`src/rtl/pmem_scheduler_if.sv`:
```
// rtl/pmem_scheduler_if.sv - icache/dcache/physical-memory handshake bundle
//
// Ports carried by the bundle:
//   i_pmem_read, i_pmem_address   icache line-fill request and line address
//   i_pmem_resp                   icache transaction complete
//   d_pmem_read, d_pmem_write     dcache line-fill / write-back request
//   d_pmem_address                dcache line address
//   d_pmem_resp                   dcache transaction complete
//   pmem_read, pmem_write         physical memory strobes
//   pmem_address                  physical memory address
//   pmem_resp                     physical memory completion
// The scheduler takes the slave modport; caches and memory take master.

interface pmem_scheduler_if #(
  parameter int AW = 16
);
  logic          i_pmem_read;
  logic [AW-1:0] i_pmem_address;
  logic          i_pmem_resp;
  logic          d_pmem_read;
  logic          d_pmem_write;
  logic [AW-1:0] d_pmem_address;
  logic          d_pmem_resp;
  logic          pmem_read;
  logic          pmem_write;
  logic [AW-1:0] pmem_address;
  logic          pmem_resp;

  modport slave (
    input  i_pmem_read, i_pmem_address,
    input  d_pmem_read, d_pmem_write, d_pmem_address,
    input  pmem_resp,
    output i_pmem_resp, d_pmem_resp,
    output pmem_read, pmem_write, pmem_address
  );

  modport master (
    output i_pmem_read, i_pmem_address,
    output d_pmem_read, d_pmem_write, d_pmem_address,
    output pmem_resp,
    input  i_pmem_resp, d_pmem_resp,
    input  pmem_read, pmem_write, pmem_address
  );
endinterface

```
`src/rtl/pmem_scheduler.sv`:
```
// rtl/pmem_scheduler.sv - arbitrates one physical memory port between icache and dcache
//
// Ports:
//   clk        system clock, rising edge
//   rst_n      asynchronous active-low reset
//   bus        pmem_scheduler_if.slave: cache requests/responses and memory strobes
//   d_owner    1 = dcache owns the port (steers pmem wdata/rdata)
//   ld_regs    pipeline latch enable, 1 = no memory transaction in flight
//   proto_err  sticky: dcache read and write were requested together
//
// The dcache normally wins contention; after STARVE_MAX consecutive contended
// dcache grants the icache is forced ahead once. Every transaction ends with a
// single DONE cycle in which nothing is granted, giving the finished requester
// time to drop its request.

module pmem_scheduler #(
  parameter int STARVE_MAX = 4,
  parameter int AW         = 16
) (
  input  logic            clk,
  input  logic            rst_n,
  pmem_scheduler_if.slave bus,
  output logic            d_owner,
  output logic            ld_regs,
  output logic            proto_err
);

  localparam int            SW         = $clog2(STARVE_MAX + 1);
  localparam logic [SW-1:0] STARVE_LIM = SW'(STARVE_MAX);

  typedef enum logic [1:0] {
    IDLE   = 2'd0,
    I_BUSY = 2'd1,
    D_BUSY = 2'd2,
    DONE   = 2'd3
  } state_t;

  state_t        state_q, state_d;
  logic          rd_q, rd_d;
  logic          wr_q, wr_d;
  logic          own_q, own_d;
  logic          err_q, err_d;
  logic [AW-1:0] addr_q, addr_d;
  logic [SW-1:0] starve_q, starve_d;
  logic          i_req, d_req, i_wins;

  always_ff @(posedge clk or negedge rst_n) begin
    if (!rst_n) begin
      state_q  <= IDLE;
      rd_q     <= 1'b0;
      wr_q     <= 1'b0;
      own_q    <= 1'b0;
      err_q    <= 1'b0;
      addr_q   <= '0;
      starve_q <= '0;
    end else begin
      state_q  <= state_d;
      rd_q     <= rd_d;
      wr_q     <= wr_d;
      own_q    <= own_d;
      err_q    <= err_d;
      addr_q   <= addr_d;
      starve_q <= starve_d;
    end
  end

  always_comb begin
    state_d         = state_q;
    rd_d            = rd_q;
    wr_d            = wr_q;
    own_d           = own_q;
    err_d           = err_q;
    addr_d          = addr_q;
    starve_d        = starve_q;
    bus.i_pmem_resp = 1'b0;
    bus.d_pmem_resp = 1'b0;
    // Pipeline latches stay enabled while reset is held, whatever the inputs.
    ld_regs         = !rst_n;
    i_req           = bus.i_pmem_read;
    d_req           = bus.d_pmem_read | bus.d_pmem_write;
    i_wins          = i_req && (!d_req || (starve_q == STARVE_LIM));

    case (state_q)
      IDLE: begin
        if (!i_req && !d_req) begin
          ld_regs = 1'b1;
        end
        // Grant: latch address and operation; strobes rise next cycle.
        if (i_wins) begin
          state_d  = I_BUSY;
          addr_d   = bus.i_pmem_address;
          rd_d     = 1'b1;
          wr_d     = 1'b0;
          own_d    = 1'b0;
          starve_d = '0;
        end else if (d_req) begin
          state_d = D_BUSY;
          addr_d  = bus.d_pmem_address;
          // Read and write together is a protocol error; the write wins.
          wr_d    = bus.d_pmem_write;
          rd_d    = bus.d_pmem_read & ~bus.d_pmem_write;
          own_d   = 1'b1;
          if (bus.d_pmem_read && bus.d_pmem_write) begin
            err_d = 1'b1;
          end
          if (i_req && (starve_q < STARVE_LIM)) begin
            starve_d = starve_q + 1'b1;
          end
        end
      end
      I_BUSY: begin
        bus.i_pmem_resp = bus.pmem_resp;
        if (bus.pmem_resp) begin
          state_d = DONE;
          rd_d    = 1'b0;
          wr_d    = 1'b0;
        end
      end
      D_BUSY: begin
        bus.d_pmem_resp = bus.pmem_resp;
        if (bus.pmem_resp) begin
          state_d = DONE;
          rd_d    = 1'b0;
          wr_d    = 1'b0;
        end
      end
      DONE: begin
        ld_regs = 1'b1;
        state_d = IDLE;
      end
      default: state_d = IDLE;
    endcase
  end

  assign bus.pmem_read    = rd_q;
  assign bus.pmem_write   = wr_q;
  assign bus.pmem_address = addr_q;
  assign d_owner          = own_q;
  assign proto_err        = err_q;

endmodule

```
`src/flat_wrapper.sv`:
```
// flat-port wrapper written by rule: the top's interface ports become plain ports
module pmem_scheduler_flat 
#(
  parameter int STARVE_MAX = 4,
  parameter int AW         = 16
)
  (clk, rst_n, d_owner, ld_regs, proto_err, bus_i_pmem_read, bus_i_pmem_address, bus_d_pmem_read, bus_d_pmem_write, bus_d_pmem_address, bus_pmem_resp, bus_i_pmem_resp, bus_d_pmem_resp, bus_pmem_read, bus_pmem_write, bus_pmem_address);
  pmem_scheduler_if #(.AW(AW)) bus_i ();
  input  logic clk;
  input  logic rst_n;
  output logic d_owner;
  output logic ld_regs;
  output logic proto_err;
  input wire logic [$bits(bus_i.i_pmem_read)-1:0] bus_i_pmem_read;
  input wire logic [$bits(bus_i.i_pmem_address)-1:0] bus_i_pmem_address;
  input wire logic [$bits(bus_i.d_pmem_read)-1:0] bus_d_pmem_read;
  input wire logic [$bits(bus_i.d_pmem_write)-1:0] bus_d_pmem_write;
  input wire logic [$bits(bus_i.d_pmem_address)-1:0] bus_d_pmem_address;
  input wire logic [$bits(bus_i.pmem_resp)-1:0] bus_pmem_resp;
  output wire logic [$bits(bus_i.i_pmem_resp)-1:0] bus_i_pmem_resp;
  output wire logic [$bits(bus_i.d_pmem_resp)-1:0] bus_d_pmem_resp;
  output wire logic [$bits(bus_i.pmem_read)-1:0] bus_pmem_read;
  output wire logic [$bits(bus_i.pmem_write)-1:0] bus_pmem_write;
  output wire logic [$bits(bus_i.pmem_address)-1:0] bus_pmem_address;
  assign bus_i.i_pmem_read = bus_i_pmem_read;
  assign bus_i.i_pmem_address = bus_i_pmem_address;
  assign bus_i.d_pmem_read = bus_d_pmem_read;
  assign bus_i.d_pmem_write = bus_d_pmem_write;
  assign bus_i.d_pmem_address = bus_d_pmem_address;
  assign bus_i.pmem_resp = bus_pmem_resp;
  assign bus_i_pmem_resp = bus_i.i_pmem_resp;
  assign bus_d_pmem_resp = bus_i.d_pmem_resp;
  assign bus_pmem_read = bus_i.pmem_read;
  assign bus_pmem_write = bus_i.pmem_write;
  assign bus_pmem_address = bus_i.pmem_address;
  pmem_scheduler #(.STARVE_MAX(STARVE_MAX), .AW(AW)) u_core (.clk(clk), .rst_n(rst_n), .bus(bus_i), .d_owner(d_owner), .ld_regs(ld_regs), .proto_err(proto_err));
endmodule
```
`config.mk`:
```
export PLATFORM = ihp-sg13g2
export DESIGN_NAME = pmem_scheduler_flat
export DESIGN_NICKNAME = d
export VERILOG_FILES = /design/src/rtl/pmem_scheduler_if.sv /design/src/rtl/pmem_scheduler.sv /design/src/flat_wrapper.sv
export SDC_FILE = /design/constraint.sdc
export NUM_CORES = 1
export LEC_CHECK = 0
export BUFFER_PORTS_ARGS = -buffer_cell sg13g2_buf_2
export CAP_MARGIN = 20
export CELL_PAD_IN_SITES_DETAIL_PLACEMENT = 0
export CELL_PAD_IN_SITES_GLOBAL_PLACEMENT = 1
export CORE_MARGIN = 17
export CORE_UTILIZATION = 39
export CTS_BUF_LIST = sg13g2_buf_4 sg13g2_buf_8 sg13g2_buf_16
export DETAILED_ROUTE_END_ITERATION = 7
export PLACE_DENSITY = 0.78
export SLEW_MARGIN = 10
export SYNTH_ARGS = -nofsm -noshare
export SYNTH_HDL_FRONTEND = slang
export SYNTH_SLANG_ARGS = --single-unit
```
`constraint.sdc`:
```
create_clock -name clk -period 1.25 [get_ports clk]
set_input_delay 0.25 -clock clk [delete_from_list [all_inputs] [get_ports clk]]
set_output_delay 0.25 -clock clk [all_outputs]
set_load 0.01 [all_outputs]
```
# --- Word level (Yosys, flattened, before mapping) ---
# Index checks and enable logic that the tools add are counted.
word_totals:
  inputBits: 38
  out_inout_bits: 23
  reg_bits: 25
  elab_cells: 59
op_classes:
  bitwise: 4
  n_mux: 22
  order_cmp: 1
  eq_ne: 6
  addsub: 1
  n_reduce_logical: 18
op_table:
  columns: ["operator", "count"]
  rows:
  - ["$mux W16", 2]
  - ["$mux W1", 10]
  - ["$mux W3", 3]
  - ["$mux W2", 3]
  - ["$pmux W1 S2", 3]
  - ["$pmux W2 S3", 1]
  - ["$reduce_and A3 Y1", 2]
  - ["$reduce_bool A2 Y1", 3]
  - ["$eq A2 B2 Y1 const B", 2]
  - ["$logic_and A1 B1 Y1", 4]
  - ["$reduce_and A2 Y1", 2]
  - ["$reduce_and A4 Y1", 1]
  - ["$add A3 B1 Y3 const B", 1]
  - ["$eq A3 B3 Y1 const B", 1]
  - ["$logic_not A1 Y1", 3]
  - ["$lt A3 B3 Y1 const B", 1]
  - ["$ne A3 B1 Y1 const B", 1]
  - ["$eq A2 B1 Y1 const B", 1]
  - ["$logic_not A2 Y1", 1]
  - ["$ne A2 B1 Y1 const B", 1]
  - ["$not A1 Y1", 2]
  - ["$reduce_or A2 Y1", 1]
  - ["$and A1 B1 Y1", 1]
  - ["$logic_or A1 B1 Y1", 1]
  - ["$or A1 B1 Y1", 1]

# --- Depth between registers and ports, before layout ---
# Gate-level depths: netlist of run 1.
depth:
  depth_word: 6
  ltp_mapped: 6
  mapped_depth_nobuf: 4

# --- Worst setup path after synthesis of run 1 ---
# No wires, ideal clock.
synth_path:
  path_type: "input-to-reg"
  from: "input bus_i_pmem_read"
  to: "register u_core.addr_q[10] (netlist: u_core.bus.pmem_address[10])"
  n_path_buf: 2
  setup_slack_ns: 0.259
  required_time_ns: 1.128
  arrival_ns: 0.869
  stages: 6
  setup_time_ns: 0.122
  path_cell_list: "and2_1 > a22oi_1 > buf_8 > buf_16 > mux2_1 > mux2_1"
synth_between:
  elab_chain_cells: 3
  elab_cells_between_ends: 4
  classes_between: "mux: 1; reduce/logical: 3"
synth_rtl:
  columns: ["item", "line", "text"]
  rows:
  - ["start: declaration", "flat_wrapper.sv:14", "input wire logic [$bits(bus_i.i_pmem_read)-1:0] bus_i_pmem_read;"]
  - ["$logic_and A1 B1 Y1 *", "pmem_scheduler.sv:81", "i_wins = i_req && (!d_req || (starve_q == STARVE_LIM));"]
  - ["$reduce_bool A2 Y1 (no line)", null, null]
  - ["$reduce_and A2 Y1 (no line)", null, null]
  - ["end signal: assignment", "pmem_scheduler.sv:62", "addr_q <= addr_d;"]
  - ["end: declaration", "pmem_scheduler.sv:43", "logic [AW-1:0] addr_q, addr_d;"]
# Every way passes the cells marked *; elsewhere a longest branch is shown, timed or not.
# A chain may end at the register's enable or synchronous reset.

# --- Worst setup path in the final report of run 1 ---
layout_path:
  from: "register u_core.state_q[1]"
  to: "output ld_regs"
layout_between:
  elab_chain_cells: 2
  elab_cells_between_ends: 3
  classes_between: "eq/ne: 1; mux: 1; reduce/logical: 1"
layout_rtl:
  columns: ["item", "line", "text"]
  rows:
  - ["start: declaration", "pmem_scheduler.sv:38", "state_t state_q, state_d;"]
  - ["start signal: assignment", "pmem_scheduler.sv:57", "state_q <= state_d;"]
  - ["$eq A2 B2 Y1 / $logic_not A2 Y1 (equally long branches)", "pmem_scheduler.sv:83", "case (state_q)"]
  - ["$pmux W1 S2 *", "pmem_scheduler.sv:83", null]
  - ["end: declaration", "flat_wrapper.sv:12", "output logic ld_regs;"]
# Marks and branches as above.

==> results of run 1 <==
==> routing by layer <==
| layer | vias up | share of wire (%) |
|---|---|---|
| Metal5 | - | 0 |
| Metal2 | 460 | 57 |
| Metal3 | 4 | 43 |
| Metal1 | 560 | - |
| Metal4 | 0 | 0.34 |
==> logic make-up after synthesis <==
| family | synth area share [%] |
|---|---|
| mux | 26.1 |
| flops | 51.7 |
| simple gates | 9.58 |
| compound gates | 6.51 |
| buf+inv | 6.13 |
==> state kept, by name, indices dropped and copies added, names as in the netlist <==
signal,count
u_core.bus.pmem_address,16
u_core.bus.pmem_read,1
u_core.bus.pmem_write,1
u_core.d_owner,1
u_core.proto_err,1
u_core.starve_q,3
u_core.state_q,2
==> cells in the mapped netlist (all sizes together) (3+ instances only) <==
master | instances | area share, %
a21oi | 3 | 1.1
nor3 | 4 | 1.5
inv | 7 | 1.6
nand2 | 6 | 1.8
mux2 | 33 | 26
dfrbpq | 25 | 52
nor2 | 4 | 1.5
o21ai | 6 | 2.3
buf | 4 | 4.5
a21o | 4 | 2.1
==> worst max-delay path by stage <==
stage	from	endpoint	slack, ps
2_1_floorplan	bus_i_pmem_read	u_core.bus.pmem_address[10]	260
5_1_grt	u_core.state_q[1]	ld_regs	10
4_1_cts	u_core.state_q[1]	ld_regs	100
3_3_place_gp	bus_i_pmem_read	u_core.bus.pmem_address[5]	100
3_5_place_dp	bus_i_pmem_read	u_core.bus.pmem_address[7]	80
6_report	u_core.state_q[1]	ld_regs	110
==> power groups by stage <==
stage | Clock, mW | Combinational, mW | Sequential (mW)
after detailed placement | 0 | 1.16 | 1.79
after CTS | 0.343 | 1.16 | 1.77
after floorplan | 0 | 0.776 | 1.80
final | 0.332 | 1.14 | 1.77
after global placement | 0 | 1.14 | 1.77
after global routing | 0.375 | 1.25 | 1.81
==> worst register-to-register path: cells and delay by family (launching register included) <==
| family | cells | stage delay [ps] |
|---|---|---|
| and+or+nand+nor | 2 | 260 |
| DFF | 1 | 250 |
| buffers and inverters | 1 | 250 |
| muxes | 1 | 230 |
==> final cells by class <==
cell class                      count  share of cell area, %
Multi-Input combinational cell     73                   33.5
Clock inverter                      3                  0.548
Sequential cell                    25                   41.1
Timing Repair Buffer               71                   21.1
Clock buffer                        5                   2.44
Inverter                            7                   1.28
==> impl_summary.log, run 1 <==
[metrics] outcome: finished, final reports clean
[metrics] Post-CTS Repair Setup Buffers: 0
[metrics] number of register bits inferred by synthesis: 25
[metrics] slew at the pin closest to its max-slew limit: 224 ps
[metrics] worst path setup slack after routing: 115 ps
[metrics] Syn Nets: 147
[metrics] final cycle utilization of the critical path: between 90% and 100%
[metrics] critical path endpoint category: primary output
[metrics] Clock Latency Late Sink: 190 ps
[metrics] minimum clock period: 1140 ps
[metrics] initial antenna violation count: 0
[metrics] Arrival @ worst endpoint: just under 900 ps
[metrics] height of the chip: 112 um
[metrics] Int Power: 2.43 mW
[metrics] Metal3 demand-to-capacity share in global routing: 8.50%
[metrics] post-detailed-route wirelength per cell: roughly 27 um
[metrics] Crit path largest cell delay: roughly 270 ps
[metrics] Post-DP Area: between 0.002 and 0.003 sq mm
[metrics] clock root buffer master: sg13g2_buf_4
[metrics] dpl ws: 78.0 ps
[metrics] post-CTS clock slew at the launch and capture registers of the worst setup and hold paths: around 50 ps
[metrics] Global Route Usage Sum: 5.69%
[metrics] total power consumption of the routed design: 3.25 mW
[metrics] count of max-cap constraint violations: 0
[metrics] post-layout net count: between 200 and 250
[metrics] # H-tree levels: 2
[metrics] type of the setup path with the least slack: flop to primary output
[metrics] Switching Share: 25.0%
[metrics] Final Wtd Congestion: around 0.49
[metrics] share of the core filled with cells in the final layout: 51.0%
[metrics] worst path bufs/invs: 2
[metrics] Synth cell types: 22
[metrics] fraction of layout instances using a drive strength above 1: a little over two fifths
[metrics] number of fill cells: between 300 and 400
[metrics] total power per unit cell area: 1090 mW/mm^2
[metrics] power share of the clock group: 10.2%
[metrics] most congested layer reported by global routing: Metal2
[metrics] pins over their fanout limit: 0
[metrics] critical path cell sequence: nor2_2 -> buf_1 -> nand2_1 -> nand3_1 -> buf_2
[metrics] worst min-delay path class: input pin to flop
[metrics] Max Clk Rate: between 800 and 900 MHz
[metrics] mean instance size in the synthesized netlist: 21.7 sq um
[metrics] number of tap cells added at floorplan: 0
[metrics] remaining max-slew budget at the tightest pin: 91.1%
[metrics] worst-path fanout max: 8
[metrics] Min-Delay Path Depth: 3
[metrics] Finished Cell Area: 0.00298 sq mm
[metrics] required time of the critical path: 1000 ps
[metrics] number of placed instances, taps included: 176
[metrics] portion of the post-synthesis area used by sequential elements: 51.7%
[metrics] number of placement rows: 20
[metrics] Reg area: 0.00122 sq mm
[metrics] drt initial violations: 76
[metrics] dpl hpwl: 4.16 mm
[metrics] clock buffers created by TritonCTS: 5
[metrics] startpoint of the most critical hold path: bus_i_pmem_read
[metrics] post_cts resized: 0
[metrics] Detail Route Metal3 WL: 2.18 mm
[metrics] vias in the first global route: 1140
[metrics] leading cell type in the layout, fill and taps excluded: sg13g2_buf_2
[metrics] routed wire length on Metal4: around 17 um
[metrics] reg-to-reg endpoint: u_core.d_owner
[metrics] endpoints failing setup: 0
[metrics] I/O Pins: 61
[metrics] wire length of the first global-routing pass: 7.75 mm
[metrics] maximum number of pins on one net before global-route repair: 9
[metrics] slowest stage cell, crit path: sg13g2_dfrbpq_1
[metrics] Antenna diodes: 0
[metrics] setup skew after layout: about 3.4 ps
[metrics] width of the chip: 112 um
[metrics] commonest cells after routing, fill and taps aside: sg13g2_buf_2, sg13g2_dfrbpq_1, sg13g2_mux2_1, sg13g2_inv_1, sg13g2_mux2_2
[metrics] cell depth of the worst flop-to-flop path: 4
[metrics] worst hold-check slack: roughly 270 ps
[metrics] final hold violations: 0
[metrics] source of the worst register-to-register timing path: u_core.state_q[1]
[metrics] layout overhead on the synthesized area: 25.8%
[metrics] PortBufs: 60
[metrics] CP startpoint kind: flop
[metrics] Metal4 Track Usage GR: 0%
[metrics] logic depth of the worst setup path including buffers: 5
[metrics] switching power: 0.812 mW
[metrics] Clock Tree Buf Depth: 2
[metrics] total number of yosys warnings: 1
[metrics] worst ir drop on vdd: 5.11 mV
[metrics] Initial DRT Pass Iterations: 4
[metrics] portion of total power attributed to combinational logic: 35.3%
[metrics] post-detailed-route via-to-cell ratio: 5.57
[metrics] Post-Syn Instances: 109
[metrics] standby leakage power: 194 nW
[metrics] area of combinational cells with multiple inputs: around 1000 sq um
[metrics] count of placed standard cells in the final layout, fillers left out: 184
[metrics] cts-stage hold buffer count: 0
[metrics] initial standard-cell utilization of the core: 40.5%
[metrics] Sinks on Clock Net: 25
[metrics] portion of total power attributed to sequential cells: 54.5%
[metrics] core footprint: 0.00584 sq mm
[metrics] largest delay contributor family on the critical path: flip-flops
[metrics] Die Footprint: 0.0125 sq mm
[metrics] clock tree from TritonCTS: built
[metrics] Min-Delay Endpoint: u_core.starve_q[1]
[metrics] Metal2 layer wirelength in the final routing: 2.86 mm
[metrics] slack of the worst reg-to-reg path: about 160 ps
[metrics] DRC viols: 0
[metrics] flip-flop cell with the highest count after synthesis: sg13g2_dfrbpq_1
[metrics] setup TNS after final layout: 0 ps
[metrics] total wirelength of the detailed-routed design: approximately 5.1 mm
[metrics] unrepaired setup endpoints after global routing: no
[metrics] number of nets with antenna violations after detailed routing: 0
[metrics] Metal2 Use GR: 15.1%
[metrics] via count of the routed design: 1024
[metrics] overall overflow remaining after global route: 0
[metrics] Post-Syn Area: roughly 0.0024 sq mm
[metrics] Pins Over Slew Limit: 0
No activity file was read; power rests on OpenSTA's default activity.
==> run 2: changes to the inputs <==
- MAX_ROUTING_LAYER: default -> Metal4
- SETUP_SLACK_MARGIN: default -> 0.3
==> run 2 against run 1 <==
- worst setup slack better by 130 ps
- core utilization increased by 3.7 points
- wire length is 4.4% higher
- critical path depth is the same
- cell area up 7.2%
- first-iteration DRC count shrank 5.3%
- clock skew increased by 1.6 ps
- combinational power grew 21%
- register-to-register slack gained 100 ps
- sequential cell count unchanged
- worst hold slack better by 1.8 ps
- largest power group unchanged
==> impl_summary.log, run 2 (synthesized netlist as in run 1, its figures left out) <==
[metrics] standby leakage power: 184 nW
[metrics] wire length of the first global-routing pass: 8.01 mm
[metrics] setup TNS after final layout: 0 ps
[metrics] initial standard-cell utilization of the core: 40.5%
[metrics] cell depth of the worst flop-to-flop path: 4
[metrics] commonest cells after routing, fill and taps aside: sg13g2_buf_2, sg13g2_mux2_1, sg13g2_dfrbpq_1, sg13g2_buf_1
[metrics] outcome: finished, final reports clean
[metrics] post-layout net count: 238
[metrics] PortBufs: 60
[metrics] total wirelength of the detailed-routed design: 5.28 mm
[metrics] Max Clk Rate: 994 MHz
[metrics] height of the chip: 112 um
[metrics] critical path endpoint category: primary output
[metrics] Post-DP Area: 0.00289 sq mm
[metrics] vias in the first global route: 1208
[metrics] clock root buffer master: sg13g2_buf_4
[metrics] slowest stage cell, crit path: sg13g2_dfrbpq_2
[metrics] via count of the routed design: 1089
[metrics] total power consumption of the routed design: ~3.5 mW
[metrics] number of placed instances, taps included: 176
[metrics] critical path cell sequence: nor2_2 -> buf_8 -> nand2_2 -> nand3_1 -> buf_2
[metrics] number of placement rows: 20
[metrics] minimum clock period: 1010 ps
[metrics] Finished Cell Area: between 0.003 and 0.004 sq mm
[metrics] Setup crit end: ld_regs
[metrics] setup skew after layout: 4.97 ps
[metrics] Clock Latency Late Sink: 190 ps
[metrics] endpoints failing setup: 0
[metrics] # H-tree levels: 2
[metrics] initial antenna violation count: 0
[metrics] post-CTS clock slew at the launch and capture registers of the worst setup and hold paths: 50 ps
[metrics] dpl hpwl: 4.16 mm
[metrics] final hold violations: 0
[metrics] Antenna diodes: 0
[metrics] count of placed standard cells in the final layout, fillers left out: 201
[metrics] startpoint of the most critical hold path: bus_i_pmem_read
[metrics] post-detailed-route wirelength per cell: 26.3 um
[metrics] Metal4 Track Usage GR: 0%
[metrics] Die Footprint: 0.0125 sq mm
[metrics] layout overhead on the synthesized area: 34.9%
[metrics] final cycle utilization of the critical path: between 80% and 90%
[metrics] slew at the pin closest to its max-slew limit: around 220 ps
[metrics] width of the chip: 112 um
[metrics] flip-flop count of the largest register after layout: 16
[metrics] most congested layer reported by global routing: Metal2
[metrics] DRC viols: 0
[metrics] reg-to-reg endpoint: u_core.d_owner
[metrics] maximum number of pins on one net before global-route repair: 9
[metrics] Crit path largest cell delay: roughly 230 ps
[metrics] pins over their fanout limit: 0
[metrics] source of the worst register-to-register timing path: u_core.state_q[1]
[metrics] worst min-delay path class: input pin to flop
[metrics] number of nets with antenna violations after detailed routing: 0
[metrics] Arrival @ worst endpoint: ~760 ps
[metrics] number of tap cells added at floorplan: 0
[metrics] Metal3 demand-to-capacity share in global routing: 8.67%
[metrics] Global Route Usage Sum: about 8.1%
[metrics] slack of the worst reg-to-reg path: 260 ps
[metrics] worst-path fanout max: 6
[metrics] count of max-cap constraint violations: 0
[metrics] core footprint: 0.00584 sq mm
[metrics] fraction of layout instances using a drive strength above 1: 46.8%
[metrics] cts-stage hold buffer count: 0
[metrics] remaining max-slew budget at the tightest pin: 91.1%
[metrics] total power per unit cell area: between 1000 and 1500 mW/mm^2
[metrics] Initial DRT Pass Iterations: 4
[metrics] leading cell type in the layout, fill and taps excluded: sg13g2_buf_2
[metrics] worst setup path startpoint: u_core.state_q[1]
[metrics] overall overflow remaining after global route: 0
[metrics] Metal2 Use GR: 15.6%
[metrics] Sinks on Clock Net: 25
[metrics] clock tree from TritonCTS: built
[metrics] unrepaired setup endpoints after global routing: yes
[metrics] drt initial violations: 72
[metrics] type of the setup path with the least slack: flop to primary output
[metrics] clock buffers created by TritonCTS: 5
[metrics] worst ir drop on vdd: 5.77 mV
[metrics] Final Wtd Congestion: 0.611
[metrics] Pins Over Slew Limit: 0
[metrics] Clock Tree Buf Depth: 2
[metrics] I/O Pins: 61
[metrics] post-detailed-route via-to-cell ratio: 5.42
[metrics] share of the core filled with cells in the final layout: between 50% and 60%
[metrics] CP startpoint kind: flop
[metrics] required time of the critical path: 1000 ps
-- run 2: worst max-delay path: cells and delay by family (launching register included) --
family                 cells  cell delay [ps]
and+or+nand+nor            3              170
buffers and inverters      2              170
DFF                        1              230
-- run 2: final cells by class --
type	instances	area, sq um
Sequential cell	25	1230
Clock inverter	3	16.3
Inverter	7	38.1
Fill cell	342	2650
Timing Repair Buffer	88	824
Clock buffer	5	72.6
Multi-Input combinational cell	73	1010
-- run 2: power by group --
| group | switching [mW] | internal [mW] | total, mW |
|---|---|---|---|
| Sequential | 0.149 | 1.61 | 1.76 |
| Combinational | 0.543 | 0.832 | 1.38 |
| Clock | 0.176 | 0.155 | 0.331 |
| Total | 0.869 | 2.60 | 3.47 |
-- run 2: through the flow --
step | setup slack, ps | hold slack (ps)
after floorplan | 259 | 284
after global placement | 100 | 276
after CTS | 230 | 262
after global routing | 180 | 279
after detailed placement | 78.0 | 291
final | 244 | 274
-- run 2: worst min-delay path by stage --
stage,endpoint,cells after the start
global placement,u_core.proto_err,2
global route,u_core.starve_q[1],3
CTS,u_core.starve_q[1],3
floorplan,u_core.proto_err,2
finish,u_core.starve_q[1],3
detailed placement,u_core.bus.pmem_write,2
-- run 2: routing by layer --
metal   share of wire (%)  vias to the layer above  wire length, um
Metal5                  0                        -                0
Metal2                 57                      490             3020
Metal1                  -                      593                -
Metal4               0.85                        0               45
Metal3                 42                        6             2220
-- run 2: what timing repair did --
item,in CTS,in global routing
resized for setup,13,7
pin swaps,3,4
setup buffers,14,3
setup endpoints to repair,22,25
==> run 3: changes to the inputs <==
- ABC_AREA: default -> 1
- CORE_UTILIZATION: 39 -> 37
- PLACE_DENSITY: 0.78 -> 0.79
- clock period: 1.25 -> 1 ns (I/O delays scaled with it)
==> run 3 against run 2 <==
- cell area up 17%
- wire length increased by 12%
- sequential share of layout area shrank 5.1 points
- critical endpoint unchanged
- critical path depth shrank 2
- first-iteration DRC count decreased by 35%
- die area rose by 10%
==> impl_summary.log, run 3 <==
[metrics] outcome: finished, final reports clean
[metrics] largest delay contributor family on the critical path: flip-flops
[metrics] critical path cell sequence: xor2_1 -> o21ai_1 -> buf_2
[metrics] overall overflow remaining after global route: 0
[metrics] Metal2 Use GR: 14.6%
[metrics] core footprint: approximately 0.0066 sq mm
[metrics] cell depth of the worst flop-to-flop path: 8
[metrics] initial standard-cell utilization of the core: 39.2%
[metrics] # H-tree levels: 2
[metrics] Metal3 demand-to-capacity share in global routing: a little under a tenth
[metrics] Max Clk Rate: about 1100 MHz
[metrics] worst ir drop on vdd: 10.1 mV
[metrics] simple logic cell fraction of the synthesized area: 35.0%
[metrics] Post-Syn Instances: around 200
[metrics] Global Route Usage Sum: about 8.0%
[metrics] wire length of the first global-routing pass: 9.04 mm
[metrics] pins over their fanout limit: 0
[metrics] commonest cells after routing, fill and taps aside: sg13g2_buf_2, sg13g2_inv_1, sg13g2_nand2_1, sg13g2_nand3_1, sg13g2_buf_1
[metrics] Arrival @ worst endpoint: 720 ps
[metrics] mean instance size in the synthesized netlist: 13.0 sq um
[metrics] number of placement rows: 21
[metrics] flip-flop cell with the highest count after synthesis: sg13g2_dfrbpq_1
[metrics] width of the chip: about 120 um
[metrics] maximum number of pins on one net before global-route repair: 9
[metrics] worst path bufs/invs: 1
[metrics] dpl hpwl: ~4.7 mm
[metrics] initial antenna violation count: 0
[metrics] via count of the routed design: between 1000 and 1500
[metrics] setup skew after layout: 1.99 ps
[metrics] switching power: 1.32 mW
[metrics] final cycle utilization of the critical path: roughly nine tenths
[metrics] Min-Delay Path Depth: 2
[metrics] number of nets with antenna violations after detailed routing: 0
[metrics] xor-xnor portion of the synthesized cell area: 0.562%
[metrics] complex-gate fraction of the synthesized area: 4.43%
[metrics] Crit path largest cell delay: 210 ps
[metrics] Finished Cell Area: around 0.0037 sq mm
[metrics] Metal4 Track Usage GR: 0%
[metrics] critical path endpoint category: primary output
[metrics] Synth area leader: sg13g2_dfrbpq_1
[metrics] post-detailed-route via-to-cell ratio: 4.77
[metrics] Switching Share: 29.1%
[metrics] clock buffers created by TritonCTS: 5
[metrics] layout overhead on the synthesized area: 44.2%
[metrics] logic depth of the worst setup path including buffers: 3
[metrics] required time of the critical path: ~800 ps
[metrics] I/O Pins: just over 60
[metrics] most congested layer reported by global routing: Metal2
[metrics] leading cell type in the layout, fill and taps excluded: sg13g2_buf_2
[metrics] Post-Syn Area: 0.00258 sq mm
[metrics] Initial DRT Pass Iterations: 4
[metrics] worst-path fanout max: 6
[metrics] unrepaired setup endpoints after global routing: yes
[metrics] total power per unit cell area: 1220 mW/mm^2
[metrics] Clock Latency Late Sink: 190 ps
[metrics] Post-DP Area: 0.00323 sq mm
[metrics] top area cells in the synthesized netlist: sg13g2_dfrbpq_1, sg13g2_nand2_1, sg13g2_nand3_1
[metrics] post-layout net count: 337
[metrics] total wirelength of the detailed-routed design: 5.92 mm
[metrics] proportion of netlist area held by the largest area contributor: 47.4%
[metrics] portion of total power attributed to combinational logic: 41.2%
[metrics] Synth cell types: 22
[metrics] PortBufs: 60
[metrics] endpoints failing setup: 0
[metrics] drt initial violations: 47
[metrics] standby leakage power: 200 nW
[metrics] clock root buffer master: sg13g2_buf_4
[metrics] slew at the pin closest to its max-slew limit: 224 ps
[metrics] vias in the first global route: 1542
[metrics] number of tap cells added at floorplan: 0
[metrics] flip-flop count of the largest register after layout: 16
[metrics] post-CTS clock slew at the launch and capture registers of the worst setup and hold paths: 40 ps
[metrics] slowest stage cell, crit path: sg13g2_dfrbpq_2
[metrics] Sinks on Clock Net: 25
[metrics] Syn Nets: 237
[metrics] portion of the post-synthesis area used by sequential elements: 47.4%
[metrics] most frequent cell after synthesis: sg13g2_nand2_1
[metrics] final hold violations: 0
[metrics] combinational family with the most area after synthesis: simple AND/OR/NAND/NOR gates
[metrics] Clock Tree Buf Depth: 2
[metrics] Antenna diodes: 0
[metrics] count of max-cap constraint violations: 0
[metrics] number of register bits inferred by synthesis: 25
[metrics] fraction of layout instances using a drive strength above 1: 44.0%
[metrics] DRC viols: 0
[metrics] power share of the clock group: roughly 9.0%
[metrics] portion of total power attributed to sequential cells: between 40 and 50%
[metrics] remaining max-slew budget at the tightest pin: between 90% and 100%
[metrics] total number of yosys warnings: 1
[metrics] total power consumption of the routed design: 4.54 mW
[metrics] minimum clock period: 920 ps
[metrics] CP startpoint kind: flop
[metrics] Int Power: 3.22 mW
[metrics] clock tree from TritonCTS: built
[metrics] Die Footprint: 0.0138 sq mm
[metrics] type of the setup path with the least slack: flop to primary output
[metrics] proportion of synthesized area in mux cells: 0%
[metrics] leading post-synthesis cells by instance count: sg13g2_nand2_1, sg13g2_inv_1, sg13g2_nand3_1, sg13g2_dfrbpq_1, sg13g2_o21ai_1
[metrics] worst min-delay path class: input pin to flop
[metrics] Final Wtd Congestion: 0.626
[metrics] setup TNS after final layout: 0 ps
[metrics] number of fill cells: slightly below 400
[metrics] Pins Over Slew Limit: 0
[metrics] height of the chip: 118 um
[metrics] post-detailed-route wirelength per cell: 19.7 um
==> run 3: cell count changes in the layout (fill, tap and decap cells not counted), moves of 10 or more <==
cell / before / now
sg13g2_nand2_1: 4 / 40
sg13g2_inv_1: 10 / 40
sg13g2_nand3_1: 2 / 32
sg13g2_mux2_1: 23 / 0
sg13g2_nand2_2: 2 / 24
sg13g2_mux2_2: 10 / 0
==> run 3: power groups by stage <==
stage               sequential [mW]  combinational [mW]  clock (mW)
floorplan                      2.28               0.807           0
global placement               2.22                1.45           0
detailed placement             2.23                1.44           0
CTS                            2.23                1.71       0.422
global route                   2.30                2.07       0.462
finish                         2.26                1.87       0.409
==> run 3: final timing paths <==
check,startpoint,to,slack (ps)
worst max-delay path,u_core.state_q[0],ld_regs,80
worst min-delay path,bus_pmem_resp,u_core.state_q[0],190
worst max register to register,u_core.starve_q[0],u_core.bus.pmem_address[6],80
worst min register to register,u_core.proto_err,u_core.proto_err,280
max in group asynchronous,rst_n,u_core.bus.pmem_address[15],460
min in group asynchronous,rst_n,u_core.state_q[1],250
==> run 3: final cells by class <==
| cell class | instances | area (sq um) | share of cell area, % |
|---|---|---|---|
| clock buffers | 5 | 72.6 | 1.95 |
| clock inverters | 3 | 16.3 | 0.439 |
| inverters | 44 | 267 | 7.16 |
| multi-input cells | 124 | 1140 | 30.5 |
| flip-flops and latches | 25 | 1250 | 33.6 |
| repair buffers | 99 | 982 | 26.4 |
==> run 3: what timing repair did <==
action,CTS,global route
hold buffers,0,0
resized for setup,21,35
pin swaps,5,8
endpoints found under the hold margin,0,0
setup endpoints to repair,28,46
setup buffers,9,11
==> run 3: stage by stage <==
step | hold slack (ps) | utilization [%] | setup slack (ps) | instances
finish | 186 | 56.5 | 80.4 | 300
global route | 177 | 56.5 | 6.73 | 300
CTS | 185 | 53.3 | 79.1 | 289
detailed placement | 273 | 49.0 | 22.6 | 272
global placement | 276 | 49.0 | 21.4 | 272
floorplan | 281 | - | 142 | 199
==> run 3: routing by layer <==
layer / part of all wire, % / vias to the layer above / wire, um
Metal5: 0 / - / 0
Metal4: 1.8 / 0 / 105
Metal3: 42 / 12 / 2500
Metal2: 56 / 589 / 3310
Metal1: - / 831 / -
==> run 3: cells by family (layout without fill, tap and decap cells) <==
logic type                count (synthesis)  after routing
AOI/OAI and AO/OA                        12             12
DFF                                      25             25
buffers and inverters                    50            151
xor gates and xnor gates                  1              1
and+or+nand+nor                         111            111
